$ cat config.mk
export PLATFORM = ihp-sg13g2
export DESIGN_NAME = word_packer_d2_flat
export DESIGN_NICKNAME = d
export VERILOG_FILES = /design/src/rtl/word_packer_d2_if.sv /design/src/rtl/word_packer_d2.sv /design/src/flat_wrapper.sv
export SDC_FILE = /design/constraint.sdc
export NUM_CORES = 1
export LEC_CHECK = 0
export ABC_AREA = 0
export BUFFER_PORTS_ARGS = -buffer_cell sg13g2_buf_4
export CAP_MARGIN = 0
export CORE_MARGIN = 20
export CORE_UTILIZATION = 61
export CTS_CLUSTER_DIAMETER = 50
export CTS_CLUSTER_SIZE = 7
export DETAILED_ROUTE_END_ITERATION = 7
export PLACE_DENSITY_LB_ADDON = 0.3
export SLEW_MARGIN = 25
export SYNTH_ARGS = -nofsm -noshare
export SYNTH_HDL_FRONTEND = slang
export SYNTH_SLANG_ARGS = --single-unit
$ cat constraint.sdc
create_clock -name i_clk -period 6 [get_ports i_clk]
set_input_delay 1.2 -clock i_clk [delete_from_list [all_inputs] [get_ports i_clk]]
set_output_delay 1.2 -clock i_clk [all_outputs]
set_load 0.02 [all_outputs]
$ cat src/rtl/word_packer_d2_if.sv
// Handshake and data bundle for word_packer_d2: the upstream beat channel
// (valid/ready, shifted word, length, flush), the fill level fed back to the
// upstream shifter, and the downstream word channel with last/error flags.
interface word_packer_d2_if #(
  parameter int WIDTH     = 196,
  parameter int O_WIDTH   = 128,
  parameter int SHIFT_BIT = 7
);
  // Upstream beat channel
  logic                 i_valid;
  logic                 o_ready;
  logic [WIDTH-1:0]     i_word;
  logic [7:0]           i_len;
  logic                 i_flush;
  logic [SHIFT_BIT-1:0] o_amt;

  // Downstream word channel
  logic                 o_valid;
  logic                 i_ready;
  logic [O_WIDTH-1:0]   o_word;
  logic                 o_last;
  logic                 o_err;

  // Packer side
  modport slave (
    input  i_valid, i_word, i_len, i_flush, i_ready,
    output o_ready, o_amt, o_valid, o_word, o_last, o_err
  );

  // Producer/consumer side
  modport master (
    output i_valid, i_word, i_len, i_flush, i_ready,
    input  o_ready, o_amt, o_valid, o_word, o_last, o_err
  );
endinterface

$ cat src/rtl/word_packer_d2.sv
// Bit packer: accumulates variable-length, pre-shifted upstream fields into a
// WIDTH-bit window and emits O_WIDTH-bit words (bit 0 oldest). A flush request
// drains the partial word zero-padded and tags the final word with o_last.
module word_packer_d2 #(
  parameter int WIDTH     = 196,
  parameter int O_WIDTH   = 128,
  parameter int SHIFT_BIT = 7
) (
  input logic              i_clk,
  input logic              i_rst,
  word_packer_d2_if.slave  bus
);

  // Largest field a single beat may carry; larger lengths are clamped.
  localparam logic [7:0] LEN_MAX = 8'(WIDTH - O_WIDTH);
  localparam logic [8:0] O_W9    = 9'(O_WIDTH);

  typedef enum logic {
    RUN   = 1'b0,
    FLUSH = 1'b1
  } state_e;

  state_e               state_q, state_d;
  logic [WIDTH-1:0]     buf_q,   buf_d;
  logic [7:0]           fill_q,  fill_d;
  logic [O_WIDTH-1:0]   word_q,  word_d;
  logic                 valid_q, valid_d;
  logic                 last_q,  last_d;
  logic                 err_q,   err_d;

  logic                 ready;
  logic                 accept;
  logic                 flush_acc;
  logic                 emit;
  logic [7:0]           len_eff;
  logic [8:0]           nfill;
  logic [WIDTH-1:0]     merged;

  // Mask keeping only the lowest n bits of an output word, so a padded
  // flush word never carries stray bits above the fill level.
  function automatic logic [O_WIDTH-1:0] low_mask(input logic [7:0] n);
    logic [O_WIDTH-1:0] m;
    m = '0;
    for (int i = 0; i < O_WIDTH; i++) begin
      if (i < int'(n)) m[i] = 1'b1;
    end
    return m;
  endfunction

  // Handshake qualification and merge arithmetic for the current beat.
  always_comb begin
    ready     = (state_q == RUN) && (!valid_q || bus.i_ready);
    accept    = bus.i_valid && ready;
    flush_acc = bus.i_flush && ready;
    len_eff   = (bus.i_len > LEN_MAX) ? LEN_MAX : bus.i_len;
    merged    = buf_q | bus.i_word;
    nfill     = {1'b0, fill_q} + {1'b0, len_eff};
    emit      = accept && (nfill >= O_W9);
  end

  // Next-state, buffer and output-register update.
  always_comb begin
    // NOTE: every variable gets a default first so no path infers a latch.
    state_d = state_q;
    buf_d   = buf_q;
    fill_d  = fill_q;
    word_d  = word_q;
    last_d  = last_q;
    err_d   = err_q;
    valid_d = valid_q && !bus.i_ready;

    case (state_q)
      RUN: begin
        if (accept) begin
          if (bus.i_len > LEN_MAX) err_d = 1'b1;
          if (emit) begin
            word_d  = merged[O_WIDTH-1:0];
            valid_d = 1'b1;
            last_d  = 1'b0;
            buf_d   = merged >> O_WIDTH;
            fill_d  = 8'(nfill - O_W9);
          end else begin
            buf_d  = merged;
            fill_d = nfill[7:0];
          end
        end

        // Flush looks at what remains after this beat's merge/emission.
        if (flush_acc) begin
          if (emit) begin
            if (fill_d == 8'd0) last_d  = 1'b1;
            else                state_d = FLUSH;
          end else if (fill_d != 8'd0) begin
            word_d  = buf_d[O_WIDTH-1:0] & low_mask(fill_d);
            valid_d = 1'b1;
            last_d  = 1'b1;
            buf_d   = '0;
            fill_d  = 8'd0;
          end
        end
      end

      FLUSH: begin
        // Wait for the output register to free up, then drain the remainder.
        if (!valid_q || bus.i_ready) begin
          word_d  = buf_q[O_WIDTH-1:0] & low_mask(fill_q);
          valid_d = 1'b1;
          last_d  = 1'b1;
          buf_d   = '0;
          fill_d  = 8'd0;
          state_d = RUN;
        end
      end

      default: state_d = RUN;
    endcase
  end

  // State registers with synchronous reset that overrides any handshake.
  always_ff @(posedge i_clk) begin
    // NOTE: non-blocking assignments so every flop samples pre-edge values.
    if (i_rst) begin
      state_q <= RUN;
      buf_q   <= '0;
      fill_q  <= 8'd0;
      word_q  <= '0;
      valid_q <= 1'b0;
      last_q  <= 1'b0;
      err_q   <= 1'b0;
    end else begin
      state_q <= state_d;
      buf_q   <= buf_d;
      fill_q  <= fill_d;
      word_q  <= word_d;
      valid_q <= valid_d;
      last_q  <= last_d;
      err_q   <= err_d;
    end
  end

  assign bus.o_ready = ready;
  assign bus.o_amt   = fill_q[SHIFT_BIT-1:0];
  assign bus.o_valid = valid_q;
  assign bus.o_word  = word_q;
  assign bus.o_last  = last_q;
  assign bus.o_err   = err_q;

endmodule

$ cat src/flat_wrapper.sv
// flat-port wrapper written by rule: the top's interface ports become plain ports
module word_packer_d2_flat 
#(
  parameter int WIDTH     = 196,
  parameter int O_WIDTH   = 128,
  parameter int SHIFT_BIT = 7
)
  (i_clk, i_rst, bus_i_valid, bus_i_word, bus_i_len, bus_i_flush, bus_i_ready, bus_o_ready, bus_o_amt, bus_o_valid, bus_o_word, bus_o_last, bus_o_err);
  word_packer_d2_if #(.WIDTH(WIDTH), .O_WIDTH(O_WIDTH), .SHIFT_BIT(SHIFT_BIT)) bus_i ();
  input logic i_clk;
  input logic i_rst;
  input wire logic [$bits(bus_i.i_valid)-1:0] bus_i_valid;
  input wire logic [$bits(bus_i.i_word)-1:0] bus_i_word;
  input wire logic [$bits(bus_i.i_len)-1:0] bus_i_len;
  input wire logic [$bits(bus_i.i_flush)-1:0] bus_i_flush;
  input wire logic [$bits(bus_i.i_ready)-1:0] bus_i_ready;
  output wire logic [$bits(bus_i.o_ready)-1:0] bus_o_ready;
  output wire logic [$bits(bus_i.o_amt)-1:0] bus_o_amt;
  output wire logic [$bits(bus_i.o_valid)-1:0] bus_o_valid;
  output wire logic [$bits(bus_i.o_word)-1:0] bus_o_word;
  output wire logic [$bits(bus_i.o_last)-1:0] bus_o_last;
  output wire logic [$bits(bus_i.o_err)-1:0] bus_o_err;
  assign bus_i.i_valid = bus_i_valid;
  assign bus_i.i_word = bus_i_word;
  assign bus_i.i_len = bus_i_len;
  assign bus_i.i_flush = bus_i_flush;
  assign bus_i.i_ready = bus_i_ready;
  assign bus_o_ready = bus_i.o_ready;
  assign bus_o_amt = bus_i.o_amt;
  assign bus_o_valid = bus_i.o_valid;
  assign bus_o_word = bus_i.o_word;
  assign bus_o_last = bus_i.o_last;
  assign bus_o_err = bus_i.o_err;
  word_packer_d2 #(.WIDTH(WIDTH), .O_WIDTH(O_WIDTH), .SHIFT_BIT(SHIFT_BIT)) u_core (.i_clk(i_clk), .i_rst(i_rst), .bus(bus_i));
endmodule
---- Word level (Yosys, flattened, before mapping) ----
Cells that the tools add are included.
word-level totals
  register bits ........................... 336
  input port bits ......................... 209
  output and inout port bits .............. 139
  logic and storage cells ................. 1,351
operators by class
  add/subtract/negate cells ............... 2
  $lt $le $gt $ge ......................... 258
  equality and inequality tests ........... 1
  multiplexer cells ....................... 1,068
  bitwise logic cells ..................... 4
  reductions and logical operators ........ 11
operators by type and width
  operator                                                                         number
  196-bit two-way mux                                                              7
  1-bit two-way mux                                                                1,041
  7-bit by 8-bit less-than comparator with 1-bit output, first input constant      128
  128-bit two-way mux                                                              6
  6-bit by 8-bit less-than comparator with 1-bit output, first input constant      64
  196-bit case mux with 2 select lines                                             1
  128-bit AND                                                                      2
  5-bit by 8-bit less-than comparator with 1-bit output, first input constant      32
  128-bit case mux with 2 select lines                                             1
  196-bit bitwise OR                                                               1
  4-bit by 8-bit less-than comparator with 1-bit output, first input constant      16
  3-bit by 8-bit less-than comparator with 1-bit output, first input constant      8
  8-bit two-way mux                                                                8
  1-bit by 8-bit less-than comparator with 1-bit output, first input constant      4
  2-bit by 8-bit less-than comparator with 1-bit output, first input constant      4
  8-bit case mux with 2 select lines                                               1
  8-bit by 8-bit adder with 9-bit output                                           1
  9-bit by 8-bit >= comparator with 1-bit output, second input constant            1
  8-bit by 7-bit greater-than comparator with 1-bit output, second input constant  1
  8-bit zero test                                                                  1
  8-bit nonzero test                                                               1
  8-bit subtractor, second input constant                                          1
  1-bit case mux with 2 select lines                                               3
  1-bit logical AND                                                                5
  5 further kinds                                                                  6

---- Depth between registers and ports, before layout ----
Gate-level depths: netlist of run 1.
  word-level depth ........................ 19
  mapped depth ............................ 20
  depth with buffers taken out ............ 10

---- Least setup slack after synthesis of run 1 ----
OpenSTA, ideal clock, no wires.
  path type ............................... input-to-reg
  start ................................... input bus_i_len[7]
  end ..................................... register u_core.word_q[7] (netlist: u_core.bus.o_word[7])
  setup time .............................. 0.117 ns
  data arrival time ....................... 3.060 ns
  data required time ...................... 5.883 ns
  path slack .............................. 2.823 ns
  cell stages on the path ................. 18
  buffers on the path ..................... 8
  cells stage by stage .................... buf_8 or2_1 buf_8 o21ai_1 buf_4 a221oi_1 buf_8 or3_1 and2_1 buf_4 a221oi_1 a21oi_2 buf_8 o21ai_1 buf_2 and2_1 buf_8 a21o_1
between the ends
  cells in the longest elaborated chain, start to end .. 19
  elaborated cells between the ends (all ways) .. 26
  those cells by class .................... 2 x add/sub; 3 x order compare; 18 x mux; 1 x bitwise; 2 x reduce/logical
ends and longest elaborated chain
  item                                                      RTL line               source
  start, declared                                           flat_wrapper.sv:14     input wire logic [$bits(bus_i.i_len)-1:0] bus_i_len;
  8-bit by 7-bit greater-than comparator with 1-bit output  word_packer_d2.sv:55   len_eff = (bus.i_len > LEN_MAX) ? LEN_MAX : bus.i_len;
  8-bit two-way mux *                                       word_packer_d2.sv:55
  8-bit by 8-bit adder with 9-bit output *                  word_packer_d2.sv:57   nfill = {1'b0, fill_q} + {1'b0, len_eff};
  9-bit by 8-bit >= comparator with 1-bit output            word_packer_d2.sv:58   emit = accept && (nfill >= O_W9);
  1-bit logical AND                                         word_packer_d2.sv:58
  8-bit two-way mux                                         word_packer_d2.sv:76   if (emit) begin
  8-bit two-way mux                                         word_packer_d2.sv:74   if (accept) begin
  8-bit two-way mux                                         word_packer_d2.sv:72   case (state_q)
  [3 not listed]                                            n/a
  1-bit two-way mux                                         word_packer_d2.sv:90   if (emit) begin
  1-bit two-way mux                                         word_packer_d2.sv:89   if (flush_acc) begin
  1-bit two-way mux                                         word_packer_d2.sv:72
  128-bit AND                                               word_packer_d2.sv:94   word_d = buf_d[O_WIDTH-1:0] & low_mask(fill_d);
  128-bit two-way mux                                       word_packer_d2.sv:93   end else if (fill_d != 8'd0) begin
  128-bit two-way mux                                       word_packer_d2.sv:90
  128-bit two-way mux *                                     word_packer_d2.sv:89
  128-bit case mux with 2 select lines *                    word_packer_d2.sv:72
  end signal, assigned                                      word_packer_d2.sv:134  word_q <= word_d;
  end, declared                                             word_packer_d2.sv:26   logic [O_WIDTH-1:0] word_q, word_d;
Every way passes the cells marked *; elsewhere a longest branch is shown, timed or not. The select of a mux whose other input is x is not followed.
A chain may end at the register's enable or synchronous reset.

---- Worst setup path in the final report of run 1 ----
  start ................................... input bus_i_len[7]
  end ..................................... register u_core.buf_q[187]
between the ends
  cells in the longest elaborated chain, start to end .. 13
  elaborated cells between the ends (all ways) .. 17
  those cells by class .................... 2 x add/sub; 2 x order compare; 11 x mux; 2 x reduce/logical
ends and longest elaborated chain
  item                                                      RTL line               source
  8-bit by 7-bit greater-than comparator with 1-bit output  word_packer_d2.sv:55
  8-bit two-way mux *                                       word_packer_d2.sv:55
  8-bit by 8-bit adder with 9-bit output *                  word_packer_d2.sv:57
  9-bit by 8-bit >= comparator with 1-bit output            word_packer_d2.sv:58
  1-bit logical AND                                         word_packer_d2.sv:58
  8-bit two-way mux                                         word_packer_d2.sv:76
  8-bit two-way mux                                         word_packer_d2.sv:74
  8-bit two-way mux                                         word_packer_d2.sv:72
  8-bit nonzero test                                        word_packer_d2.sv:93
  196-bit two-way mux                                       word_packer_d2.sv:93
  196-bit two-way mux                                       word_packer_d2.sv:90
  196-bit two-way mux *                                     word_packer_d2.sv:89
  196-bit case mux with 2 select lines *                    word_packer_d2.sv:72
  end signal, assigned                                      word_packer_d2.sv:132  buf_q <= buf_d;
  end, declared                                             word_packer_d2.sv:24   logic [WIDTH-1:0] buf_q, buf_d;
Marks and branches as above.

==> flow_metrics.py, run 1 <==
metrics = {
    "outcome": {
        "status": "finished, violations left",
        "violations": "max-fanout violations",
    },
    "worst_setup_path": {
        "cpMostUsedCell": "buf_1",
        "end_kind": "register",
        "reg2reg_to": "u_core.buf_q[187]$_SDFFE_PP0P_",
        "cp.buffers_inverters": 6,
        "cp_slowest_cell": "a221oi_1",
        "cp_top_family": "compound AO/OA/AOI/OAI gates",
        "cpPeakStageDelay_ns": 0.78,
        "cp_cell_sequence": "buf_4, or2_1, buf_1, buf_1, nor4_2, or3_1, nor2_1, a221oi_1, a221oi_1, and2_1, a221oi_1, buf_2, buf_1, buf_1, a21oi_2",
        "timing.rr.start": "u_core.fill_q[3]$_SDFFE_PP0P_",
        "reg2reg_slack_ns": 1.73,
        "cp.arrival_ns": 4.85,
        "cp-start-kind": "input pin",
        "required_ns": 6.27,
        "critical_path_class": "in -> reg",
        "cp_max_fo": 8,
        "rr_worst_depth": 13,
    },
    "worst_hold_path": {
        "hold_path_end": "u_core.buf_q[171]$_SDFFE_PP0P_",
        "hold_depth": 2,
        "min_from": "u_core.buf_q[171]$_SDFFE_PP0P_",
        "hp-class": "reg -> reg",
    },
    "layout": {
        "fin_cells": 3752,
        "area_growth_pct": 24.7,
        "final_net_count": 3933,
        "diodes": 0,
        "drive_above_1_share": 0.136,
        "fin_area_mm2": 0.0513,
    },
    "clock_network": {
        "cts_setup_buffers": 0,
        "clk_path_buf_depth": 3,
        "hold_buffers": 0,
        "htreeDepth": 4,
        "cts_tree": "built",
        "numClockSinks": 336,
        "cts_made_buffers": 75,
        "insertion_delay_ns": 0.41,
        "cts_root_buffer": "buf_8",
        "cts.repair.resized": 0,
        "clk_pin_slew_worst_paths_ns": 0.02,
    },
    "floorplan": {
        "die_h_um": 300,
        "die_width_um": 300,
        "die-area_mm2": 0.0899,
        "core_area_mm2": 0.0666,
        "tapCellCount": 0,
        "initial_core_util": 0.618,
        "rows": 68,
        "io-pin-count": 348,
    },
    "yosys": {
        "synth-compound-area-share": 0.284,
        "ys_warn_count": 1,
        "muxShareOfSynthArea": 0.00397,
        "ys_top_cells_by_area": "dfrbpq_1, a21oi_1, o21ai_1",
        "synth_xor_area_frac": 0.00247,
        "synth-seq-cells": 336,
        "synth-simple-area-share": 0.203,
        "netlist_instances": 2995,
        "ys_seq_area_frac": 0.400,
        "synth_area_mm2": 0.0412,
        "yosysTopAreaCell": "dfrbpq_1",
        "syn_area_per_cell_um2": 13.7,
        "yosysUniqueCellTypes": 37,
        "yosys.area.top_type_share": 0.400,
        "synth_comb_area_leader": "compound AO/OA/AOI/OAI gates",
    },
    "detailed_routing": {
        "viasPerCell": 7.24,
        "drc": 0,
        "drt-initial-drc-count": 3311,
        "drt-total-wl_um": 141000,
        "vias": 27200,
        "wire_per_inst_um": 37.6,
        "drt_first_pass_iters": 5,
        "ant_nets": 0,
    },
    "place": {
        "dp_hpwl_um": 108000,
        "dpl-instance-area_mm2": 0.0474,
        "placed_cells": 3647,
        "io_buffers": 347,
        "place_congestion": 0.634,
    },
    "timing": {
        "holdWs_ns": 0.284,
        "grt_setup_unrepaired": "no",
        "skew_ns": 0.0152,
        "hold_viol_final": 0,
        "drv_fanout": 1,
        "drv_slew": 0,
        "setup_viol": 0,
        "fmax_mhz": 218,
        "fin_crit_sh": 0.764,
        "tightest_slew_ns": 1.11,
        "relSlewSlack": 0.557,
        "tns_ns": 0,
        "period_needed_ns": 4.58,
    },
    "run": {
        "max_cap_violations": 0,
    },
    "power": {
        "power-per-cell-area_mw_per_mm2": 142,
        "p_leak_nw": 1350,
        "vdd_drop_max_mv": 4.17,
    },
    "global_route": {
        "antenna_found_initial": 0,
        "first_global_vias": 25400,
        "grt_usage": 0.199,
        "globalRouteOverflowTotal": 0,
        "grt_pass1_wl_um": 202000,
        "grt_max_degree": 17,
    },
}
[worst min-delay path: stages, from the launching register on]
cell and delay, ns:
dfrbpq_1 0.17, a21oi_1 0.05, nor2_1 0.03
[flip-flops by register name (all words and copies together) (netlist names)]
name,flops
u_core.bus.o_valid,1
u_core.fill_q,8
u_core.state_q,1
u_core.buf_q,196
u_core.bus.o_word,128
u_core.bus.o_last,1
u_core.bus.o_err,1
[stage by stage]
step | util | setup WS (ns) | power [mW]
finish | 0.771 | 1.42 | 7.28
global placement | 0.711 | 1.42 | 4.27
floorplan | - | 2.82 | 3.93
CTS | 0.771 | 1.60 | 7.21
global route | 0.771 | 1.33 | 7.42
detailed placement | 0.711 | 1.19 | 4.30
[cell type report]
type | instances | area [µm²]
inverters | 172 | 943
clock inverters | 16 | 105
multi-input cells | 2153 | 20300
repair buffers | 650 | 7240
clock buffers | 89 | 3860
tie cells | 336 | 2440
fillers | 2783 | 15300
flip-flops and latches | 336 | 16500
[worst max path at each step]
stage                                             end  slack [ns]          from  cells past startpoint
floorplan           u_core.bus.o_word[7]$_SDFFE_PP0P_        2.82  bus_i_len[7]                     18
global placement       u_core.buf_q[179]$_SDFFE_PP0P_        1.42  bus_i_len[7]                     15
detailed placement     u_core.buf_q[184]$_SDFFE_PP0P_        1.19  bus_i_len[7]                     15
CTS                    u_core.buf_q[184]$_SDFFE_PP0P_        1.60  bus_i_len[7]                     15
global route           u_core.buf_q[179]$_SDFFE_PP0P_        1.33  bus_i_len[7]                     15
finish                 u_core.buf_q[187]$_SDFFE_PP0P_        1.42  bus_i_len[7]                     15
[synthesized netlist by cell type]
| cell type | n |
|---|---|
| inv_1 | 168 |
| dfrbpq_1 | 336 |
| or2_1 | 67 |
| nand3_1 | 125 |
| xor2_1 | 1 |
| nor2b_1 | 22 |
| buf_4 | 43 |
| or4_1 | 8 |
| o21ai_1 | 377 |
| and4_1 | 1 |
| a221oi_1 | 109 |
| nor4_1 | 7 |
| nand4_1 | 3 |
| mux2_1 | 9 |
| a21oi_1 | 417 |
| nand2_2 | 13 |
| a21o_1 | 46 |
| nand2b_1 | 30 |
| nand3b_1 | 3 |
| nand2_1 | 257 |
| tiehi | 1 |
| and2_1 | 41 |
| inv_2 | 4 |
| nor2_2 | 6 |
| nor3_1 | 62 |
| xnor2_1 | 6 |
| a22oi_1 | 179 |
| buf_1 | 180 |
| nor2_1 | 282 |
| a21oi_2 | 26 |
| nor3_2 | 10 |
| or3_1 | 31 |
| buf_8 | 31 |
| and3_1 | 10 |
| buf_2 | 77 |
| buf_16 | 2 |
| nor4_2 | 5 |
[power breakdown]
| group | total (mW) | switching (mW) | internal [mW] |
|---|---|---|---|
| logic | 0.989 | 0.668 | 0.321 |
| clock network | 2.95 | 0.883 | 2.07 |
| registers | 3.35 | 0.0907 | 3.25 |
[logic make-up after synthesis]
logic type	Yosys count
compound gates	1154
xor+xnor	7
buf+inv	505
flops	336
mux	9
other cells	1
simple gates	983
[cells in the final DEF, fill, tap and decap left out, types with 11 or more instances in the layout]
master / synthesis / layout
a21oi_1: 417 / 417
o21ai_1: 377 / 377
buf_4: 43 / 347
dfrbpq_1: 336 / 336
tiehi: 1 / 336
buf_1: 180 / 302
nor2_1: 282 / 282
nand2_1: 257 / 257
a22oi_1: 179 / 179
inv_1: 168 / 176
nand3_1: 125 / 125
a221oi_1: 109 / 109
buf_16: 2 / 81
or2_1: 67 / 67
nor3_1: 62 / 62
a21o_1: 46 / 46
and2_1: 41 / 41
or3_1: 31 / 31
nand2b_1: 30 / 30
a21oi_2: 26 / 26
nor2b_1: 22 / 22
nand2_2: 13 / 13
inv_2: 4 / 11
[per-layer routing]
layer / vias up / GRT usage / routed length [µm]
Metal1: 11900 / - / -
Metal2: 12300 / 0.445 / 55500
Metal3: 2739 / 0.305 / 59200
Metal4: 246 / 0.0624 / 23700
Metal5: - / 0.00585 / 2520
No activity file was read; power rests on OpenSTA's default activity.
==> inputs of run 2 (changes only) <==
- ABC_AREA: 0 -> 1
- CORE_UTILIZATION: 61 -> 54
- clock period: 6 -> 3.7 ns (I/O delays scaled with it)
==> flow_metrics.py, run 2 <==
metrics = {
    "clock_network": {
        "cts_setup_buffers": 0,
        "clk_pin_slew_worst_paths_ns": 0.02,
        "numClockSinks": 336,
        "insertion_delay_ns": 0.32,
        "clk_path_buf_depth": 3,
        "cts_tree": "built",
        "cts_made_buffers": 80,
        "cts_root_buffer": "buf_16",
        "htreeDepth": 4,
        "hold_buffers": 0,
        "cts.repair.resized": 0,
    },
    "detailed_routing": {
        "routed-wl-metal4_um": 17600,
        "wire_per_inst_um": 31.9,
        "drc": 0,
        "drt_first_pass_iters": 5,
        "drt-total-wl_um": 139000,
        "drt-initial-drc-count": 2786,
        "wl_metal2_um": 57900,
        "ant_nets": 0,
        "viasPerCell": 6.43,
        "vias": 28000,
        "routed-wl-metal3_um": 62900,
    },
    "layout": {
        "drive_above_1_share": 0.122,
        "diodes": 0,
        "final_net_count": 4531,
        "fin_cells": 4358,
        "largest_reg_flops": 196,
        "area_growth_pct": 27.6,
        "mostFrequentLayoutCell": "nand2_1",
        "final_cell_mix": "nand2_1, a21oi_1, o21ai_1",
        "regMostFlops": "u_core.buf_q",
    },
    "timing": {
        "tightest_slew_ns": 1.03,
        "drv_slew": 0,
        "period_needed_ns": 3.34,
        "fmax_mhz": 300,
        "skew_ns": 0.00478,
        "grt_setup_unrepaired": "no",
        "relSlewSlack": 0.591,
        "drv_fanout": 1,
        "tns_ns": 0,
        "hold_viol_final": 0,
        "setup_viol": 0,
        "fin_crit_sh": 0.902,
    },
    "power": {
        "combPwrFrac": 0.151,
        "finalPower_mw": 12.0,
        "power-per-cell-area_mw_per_mm2": 220,
        "p_leak_nw": 1750,
        "internal-power_mw": 9.20,
        "sequentialPowerShare": 0.452,
        "vdd_drop_max_mv": 6.04,
        "sw_frac_of_total": 0.230,
        "clock_power_share": 0.397,
        "p_sw_mw": 2.75,
    },
    "worst_setup_path": {
        "critical_path_class": "in -> reg",
        "cp_slowest_cell": "buf_1",
        "cp.arrival_ns": 3.52,
        "cp_max_fo": 8,
        "cpMostUsedCell": "nand2_2",
        "end_kind": "register",
        "cp-start-kind": "input pin",
        "cpPeakStageDelay_ns": 0.26,
        "required_ns": 3.89,
    },
    "place": {
        "dp_hpwl_um": 110000,
        "io_buffers": 347,
        "place_congestion": 0.585,
        "placed_cells": 4240,
    },
    "yosys": {
        "synth_comb_area_leader": "simple AND/OR/NAND/NOR gates",
        "ys_top_cells_by_area": "dfrbpq_1, a21oi_1, nand2_1",
        "synth_area_mm2": 0.0427,
        "synth_xor_area_frac": 0.00374,
        "synth-compound-area-share": 0.244,
        "synth-simple-area-share": 0.267,
        "yosysTopAreaCell": "dfrbpq_1",
        "synth-seq-cells": 336,
        "synth_ff_type": "dfrbpq_1",
        "muxShareOfSynthArea": 0,
        "syn_area_per_cell_um2": 12.3,
        "yosys.area.top_type_share": 0.386,
        "ys_warn_count": 1,
        "ys_seq_area_frac": 0.386,
        "netlist_instances": 3465,
        "synth.most_common_cell": "nand2_1",
        "synth_common_cells": "nand2_1, a21oi_1, o21ai_1",
        "yosysUniqueCellTypes": 33,
    },
    "global_route": {
        "globalRouteOverflowTotal": 0,
        "antenna_found_initial": 0,
        "grt_pass1_wl_um": 200000,
        "grt_max_degree": 17,
        "grt_usage": 0.172,
        "first_global_vias": 26200,
    },
    "floorplan": {
        "initial_core_util": 0.551,
        "tapCellCount": 0,
        "die-area_mm2": 0.103,
        "rows": 73,
        "core_area_mm2": 0.0775,
        "die_width_um": 321,
        "die_h_um": 321,
        "io-pin-count": 348,
    },
    "outcome": {
        "violations": "max-fanout violations",
        "status": "finished, violations left",
    },
    "worst_hold_path": {
        "hp-class": "reg -> reg",
    },
    "run": {
        "max_cap_violations": 0,
    },
}
-- run 2: cell families after synthesis --
logic type / Yosys count
simple gates: 1432
other cells: 1
buf+inv: 575
flops: 336
compound gates: 1110
xor+xnor: 11
-- run 2: layer usage --
| metal | GRT usage | vias to the layer above | share of wire |
|---|---|---|---|
| Metal1 | - | 13200 | - |
| Metal2 | 0.396 | 12600 | 0.42 |
| Metal3 | 0.281 | 2053 | 0.45 |
| Metal4 | 0.0266 | 93 | 0.13 |
| Metal5 | 0 | - | 0.0059 |
-- run 2: worst max-delay path: cells and delay by family --
kind,cells,cell delay [ns]
buffers and inverters,5,0.85
AOI/OAI and AO/OA,5,0.49
and+or+nand+nor,18,1.44
-- run 2: per-stage QoR --
step	utilization	hold WS [ns]	worst slack, ns	area (µm²)
floorplan	-	0.264	0.911	45100
global placement	0.651	0.278	0.174	50400
detailed placement	0.651	0.279	0.103	50400
CTS	0.703	0.286	0.456	54400
finish	0.703	0.289	0.364	54400
global route	0.703	0.307	0.132	54400
-- run 2: final timing paths --
check                                 startpoint  cells after the start                                  to  slack [ns]
setup reg to reg   u_core.fill_q[3]$_SDFFE_PP0P_                     20  u_core.bus.o_word[44]$_SDFFE_PP0P_        0.74
setup / recovery                    bus_i_len[2]                     28  u_core.bus.o_word[44]$_SDFFE_PP0P_        0.36
hold / removal    u_core.buf_q[171]$_SDFFE_PP0P_                      2      u_core.buf_q[171]$_SDFFE_PP0P_        0.29
hold reg to reg   u_core.buf_q[171]$_SDFFE_PP0P_                      2      u_core.buf_q[171]$_SDFFE_PP0P_        0.29
-- run 2: layout make-up --
class	count	area, µm²
Timing Repair Buffer	733	7980
Multi-Input combinational cell	2553	22000
Fill cell	4009	23000
Sequential cell	336	16500
Tie cell	336	2440
Inverter	282	1550
Clock inverter	32	230
Clock buffer	86	3790
-- run 2: power by group through the flow --
stage | clock network (mW) | registers [mW] | logic (mW)
2_1_floorplan | 0 | 5.43 | 1.01
6_report | 4.75 | 5.40 | 1.80
4_1_cts | 4.73 | 5.40 | 1.75
3_3_place_gp | 0 | 5.42 | 1.72
3_5_place_dp | 0 | 5.43 | 1.73
5_1_grt | 4.89 | 5.42 | 1.94
==> inputs of run 3 (changes only) <==
- PLACE_DENSITY_LB_ADDON: 0.3 -> 0.1
==> flow_metrics.py, run 3 (synthesis gave the netlist of run 2 again) <==
metrics = {
    "worst_setup_path": {
        "cp_cell_sequence": "buf_4, inv_2, nand2_1, nor2_2, nand2_1, nand2_2, nand3_1, o21ai_1, nand2_1, nand2_2, xor2_1, a21o_1, buf_1, nor2_1, inv_1, nor2_1, buf_1, nand4_1, nand3_1, nand2_1, nand2_1, nand2_1, nand2_1, a21oi_1",
        "cpMostUsedCell": "nand2_1",
        "reg2reg_to": "u_core.bus.o_word[82]$_SDFFE_PP0P_",
        "cp.buffers_inverters": 5,
        "critical_path_class": "in -> reg",
        "timing.rr.start": "u_core.bus.o_valid$_SDFF_PP0_",
        "cp-start-kind": "input pin",
        "crit_start": "bus_i_len[3]",
        "cp_max_fo": 7,
        "cp.arrival_ns": 3.66,
        "reg2reg_slack_ns": 0.63,
        "cp-endpoint": "u_core.bus.o_word[82]$_SDFFE_PP0P_",
        "end_kind": "register",
        "rr_worst_depth": 18,
        "cp.depth": 24,
        "cp_top_family": "simple AND/OR/NAND/NOR gates",
        "required_ns": 3.90,
        "cp_slowest_cell": "nor2_1",
        "cpPeakStageDelay_ns": 0.48,
    },
    "floorplan": {
        "initial_core_util": 0.551,
        "core_area_mm2": 0.0775,
        "tapCellCount": 0,
        "rows": 73,
        "die_width_um": 321,
        "io-pin-count": 348,
        "die-area_mm2": 0.103,
        "die_h_um": 321,
    },
    "layout": {
        "area_growth_pct": 27.5,
        "largest_reg_flops": 196,
        "diodes": 0,
        "final_cell_mix": "nand2_1, a21oi_1, o21ai_1",
        "regMostFlops": "u_core.buf_q",
        "final_net_count": 4532,
        "drive_above_1_share": 0.118,
        "final_util": 0.702,
        "mostFrequentLayoutCell": "nand2_1",
    },
    "clock_network": {
        "insertion_delay_ns": 0.32,
        "hold_buffers": 0,
        "cts_setup_buffers": 0,
        "clk_pin_slew_worst_paths_ns": 0.02,
        "cts_made_buffers": 79,
        "cts_tree": "built",
        "clk_path_buf_depth": 3,
        "numClockSinks": 336,
        "htreeDepth": 4,
        "cts.repair.resized": 0,
        "cts_root_buffer": "buf_16",
    },
    "timing": {
        "fmax_mhz": 289,
        "drv_slew": 0,
        "hold_viol_final": 0,
        "grt_setup_unrepaired": "no",
        "skew_ns": 0.00929,
        "tightest_slew_ns": 0.898,
        "drv_fanout": 1,
        "setup_viol": 0,
        "fin_crit_sh": 0.935,
        "period_needed_ns": 3.46,
        "tns_ns": 0,
        "relSlewSlack": 0.642,
        "worst_slack_ns": 0.239,
    },
    "outcome": {
        "status": "finished, violations left",
        "violations": "max-fanout violations",
    },
    "worst_hold_path": {
        "min_from": "u_core.bus.o_err$_SDFFE_PP0P_",
        "hp-class": "reg -> reg",
    },
    "place": {
        "io_buffers": 347,
        "dp_hpwl_um": 115000,
        "place_congestion": 0.580,
        "post-place-ws_ns": 0.0835,
    },
    "detailed_routing": {
        "vias": 28500,
        "routed-wl-metal3_um": 64000,
        "routed-wl-metal4_um": 18100,
        "viasPerCell": 6.53,
        "drt_first_pass_iters": 7,
        "drt-initial-drc-count": 2993,
        "drc": 0,
        "wire_per_inst_um": 32.9,
        "wl_metal2_um": 60500,
        "drt-total-wl_um": 144000,
        "top_layer_used": "Metal5",
        "ant_nets": 0,
    },
    "global_route": {
        "antenna_found_initial": 0,
        "grt_pass1_wl_um": 207000,
        "globalRouteOverflowTotal": 0,
        "grt_max_degree": 17,
        "first_global_vias": 26700,
        "grt_usage": 0.177,
    },
    "power": {
        "vdd_drop_max_mv": 8.20,
        "p_leak_nw": 1760,
        "power-per-cell-area_mw_per_mm2": 222,
    },
    "run": {
        "max_cap_violations": 0,
    },
}
run 3: worst min path at each step:
stage | end | slack (ns) | cells past startpoint
6_report | u_core.bus.o_err$_SDFFE_PP0P_ | 0.29 | 2
3_5_place_dp | u_core.buf_q[155]$_SDFFE_PP0P_ | 0.28 | 2
3_3_place_gp | u_core.buf_q[192]$_SDFFE_PP0P_ | 0.28 | 2
4_1_cts | u_core.buf_q[155]$_SDFFE_PP0P_ | 0.29 | 2
5_1_grt | u_core.buf_q[192]$_SDFFE_PP0P_ | 0.30 | 2
2_1_floorplan | u_core.buf_q[154]$_SDFFE_PP0P_ | 0.26 | 2
run 3: layer usage:
layer	global-route usage	vias to the layer above
Metal2	0.414	13000
Metal3	0.283	2156
Metal5	0.00120	-
Metal1	-	13200
Metal4	0.0274	121
run 3: metrics by stage:
step / std cells / hold slack (ns) / area [µm²] / power [mW]
floorplan: 3800 / 0.264 / 45100 / 6.44
global placement: 4242 / 0.278 / 50300 / 7.13
detailed placement: 4242 / 0.280 / 50300 / 7.18
CTS: 4360 / 0.289 / 54400 / 12.0
global route: 4360 / 0.301 / 54400 / 12.4
finish: 4360 / 0.288 / 54400 / 12.1
run 3: where the power goes:
| group | internal [mW] | switching [mW] | total, mW |
|---|---|---|---|
| Clock | 3.41 | 1.46 | 4.87 |
| Combinational | 0.619 | 1.18 | 1.80 |
| Sequential | 5.26 | 0.155 | 5.41 |
run 3: worst min-delay path, stage by stage (launching register included):
cell	delay, ns
dfrbpq_1	0.18
a21oi_1	0.05
nor2_1	0.03
run 3: area by class of cell:
class	count	area [µm²]
fillers	3969	23100
clock inverters	29	203
repair buffers	735	7880
tie cells	336	2440
flip-flops and latches	336	16500
inverters	282	1550
multi-input cells	2553	22000
clock buffers	89	3910
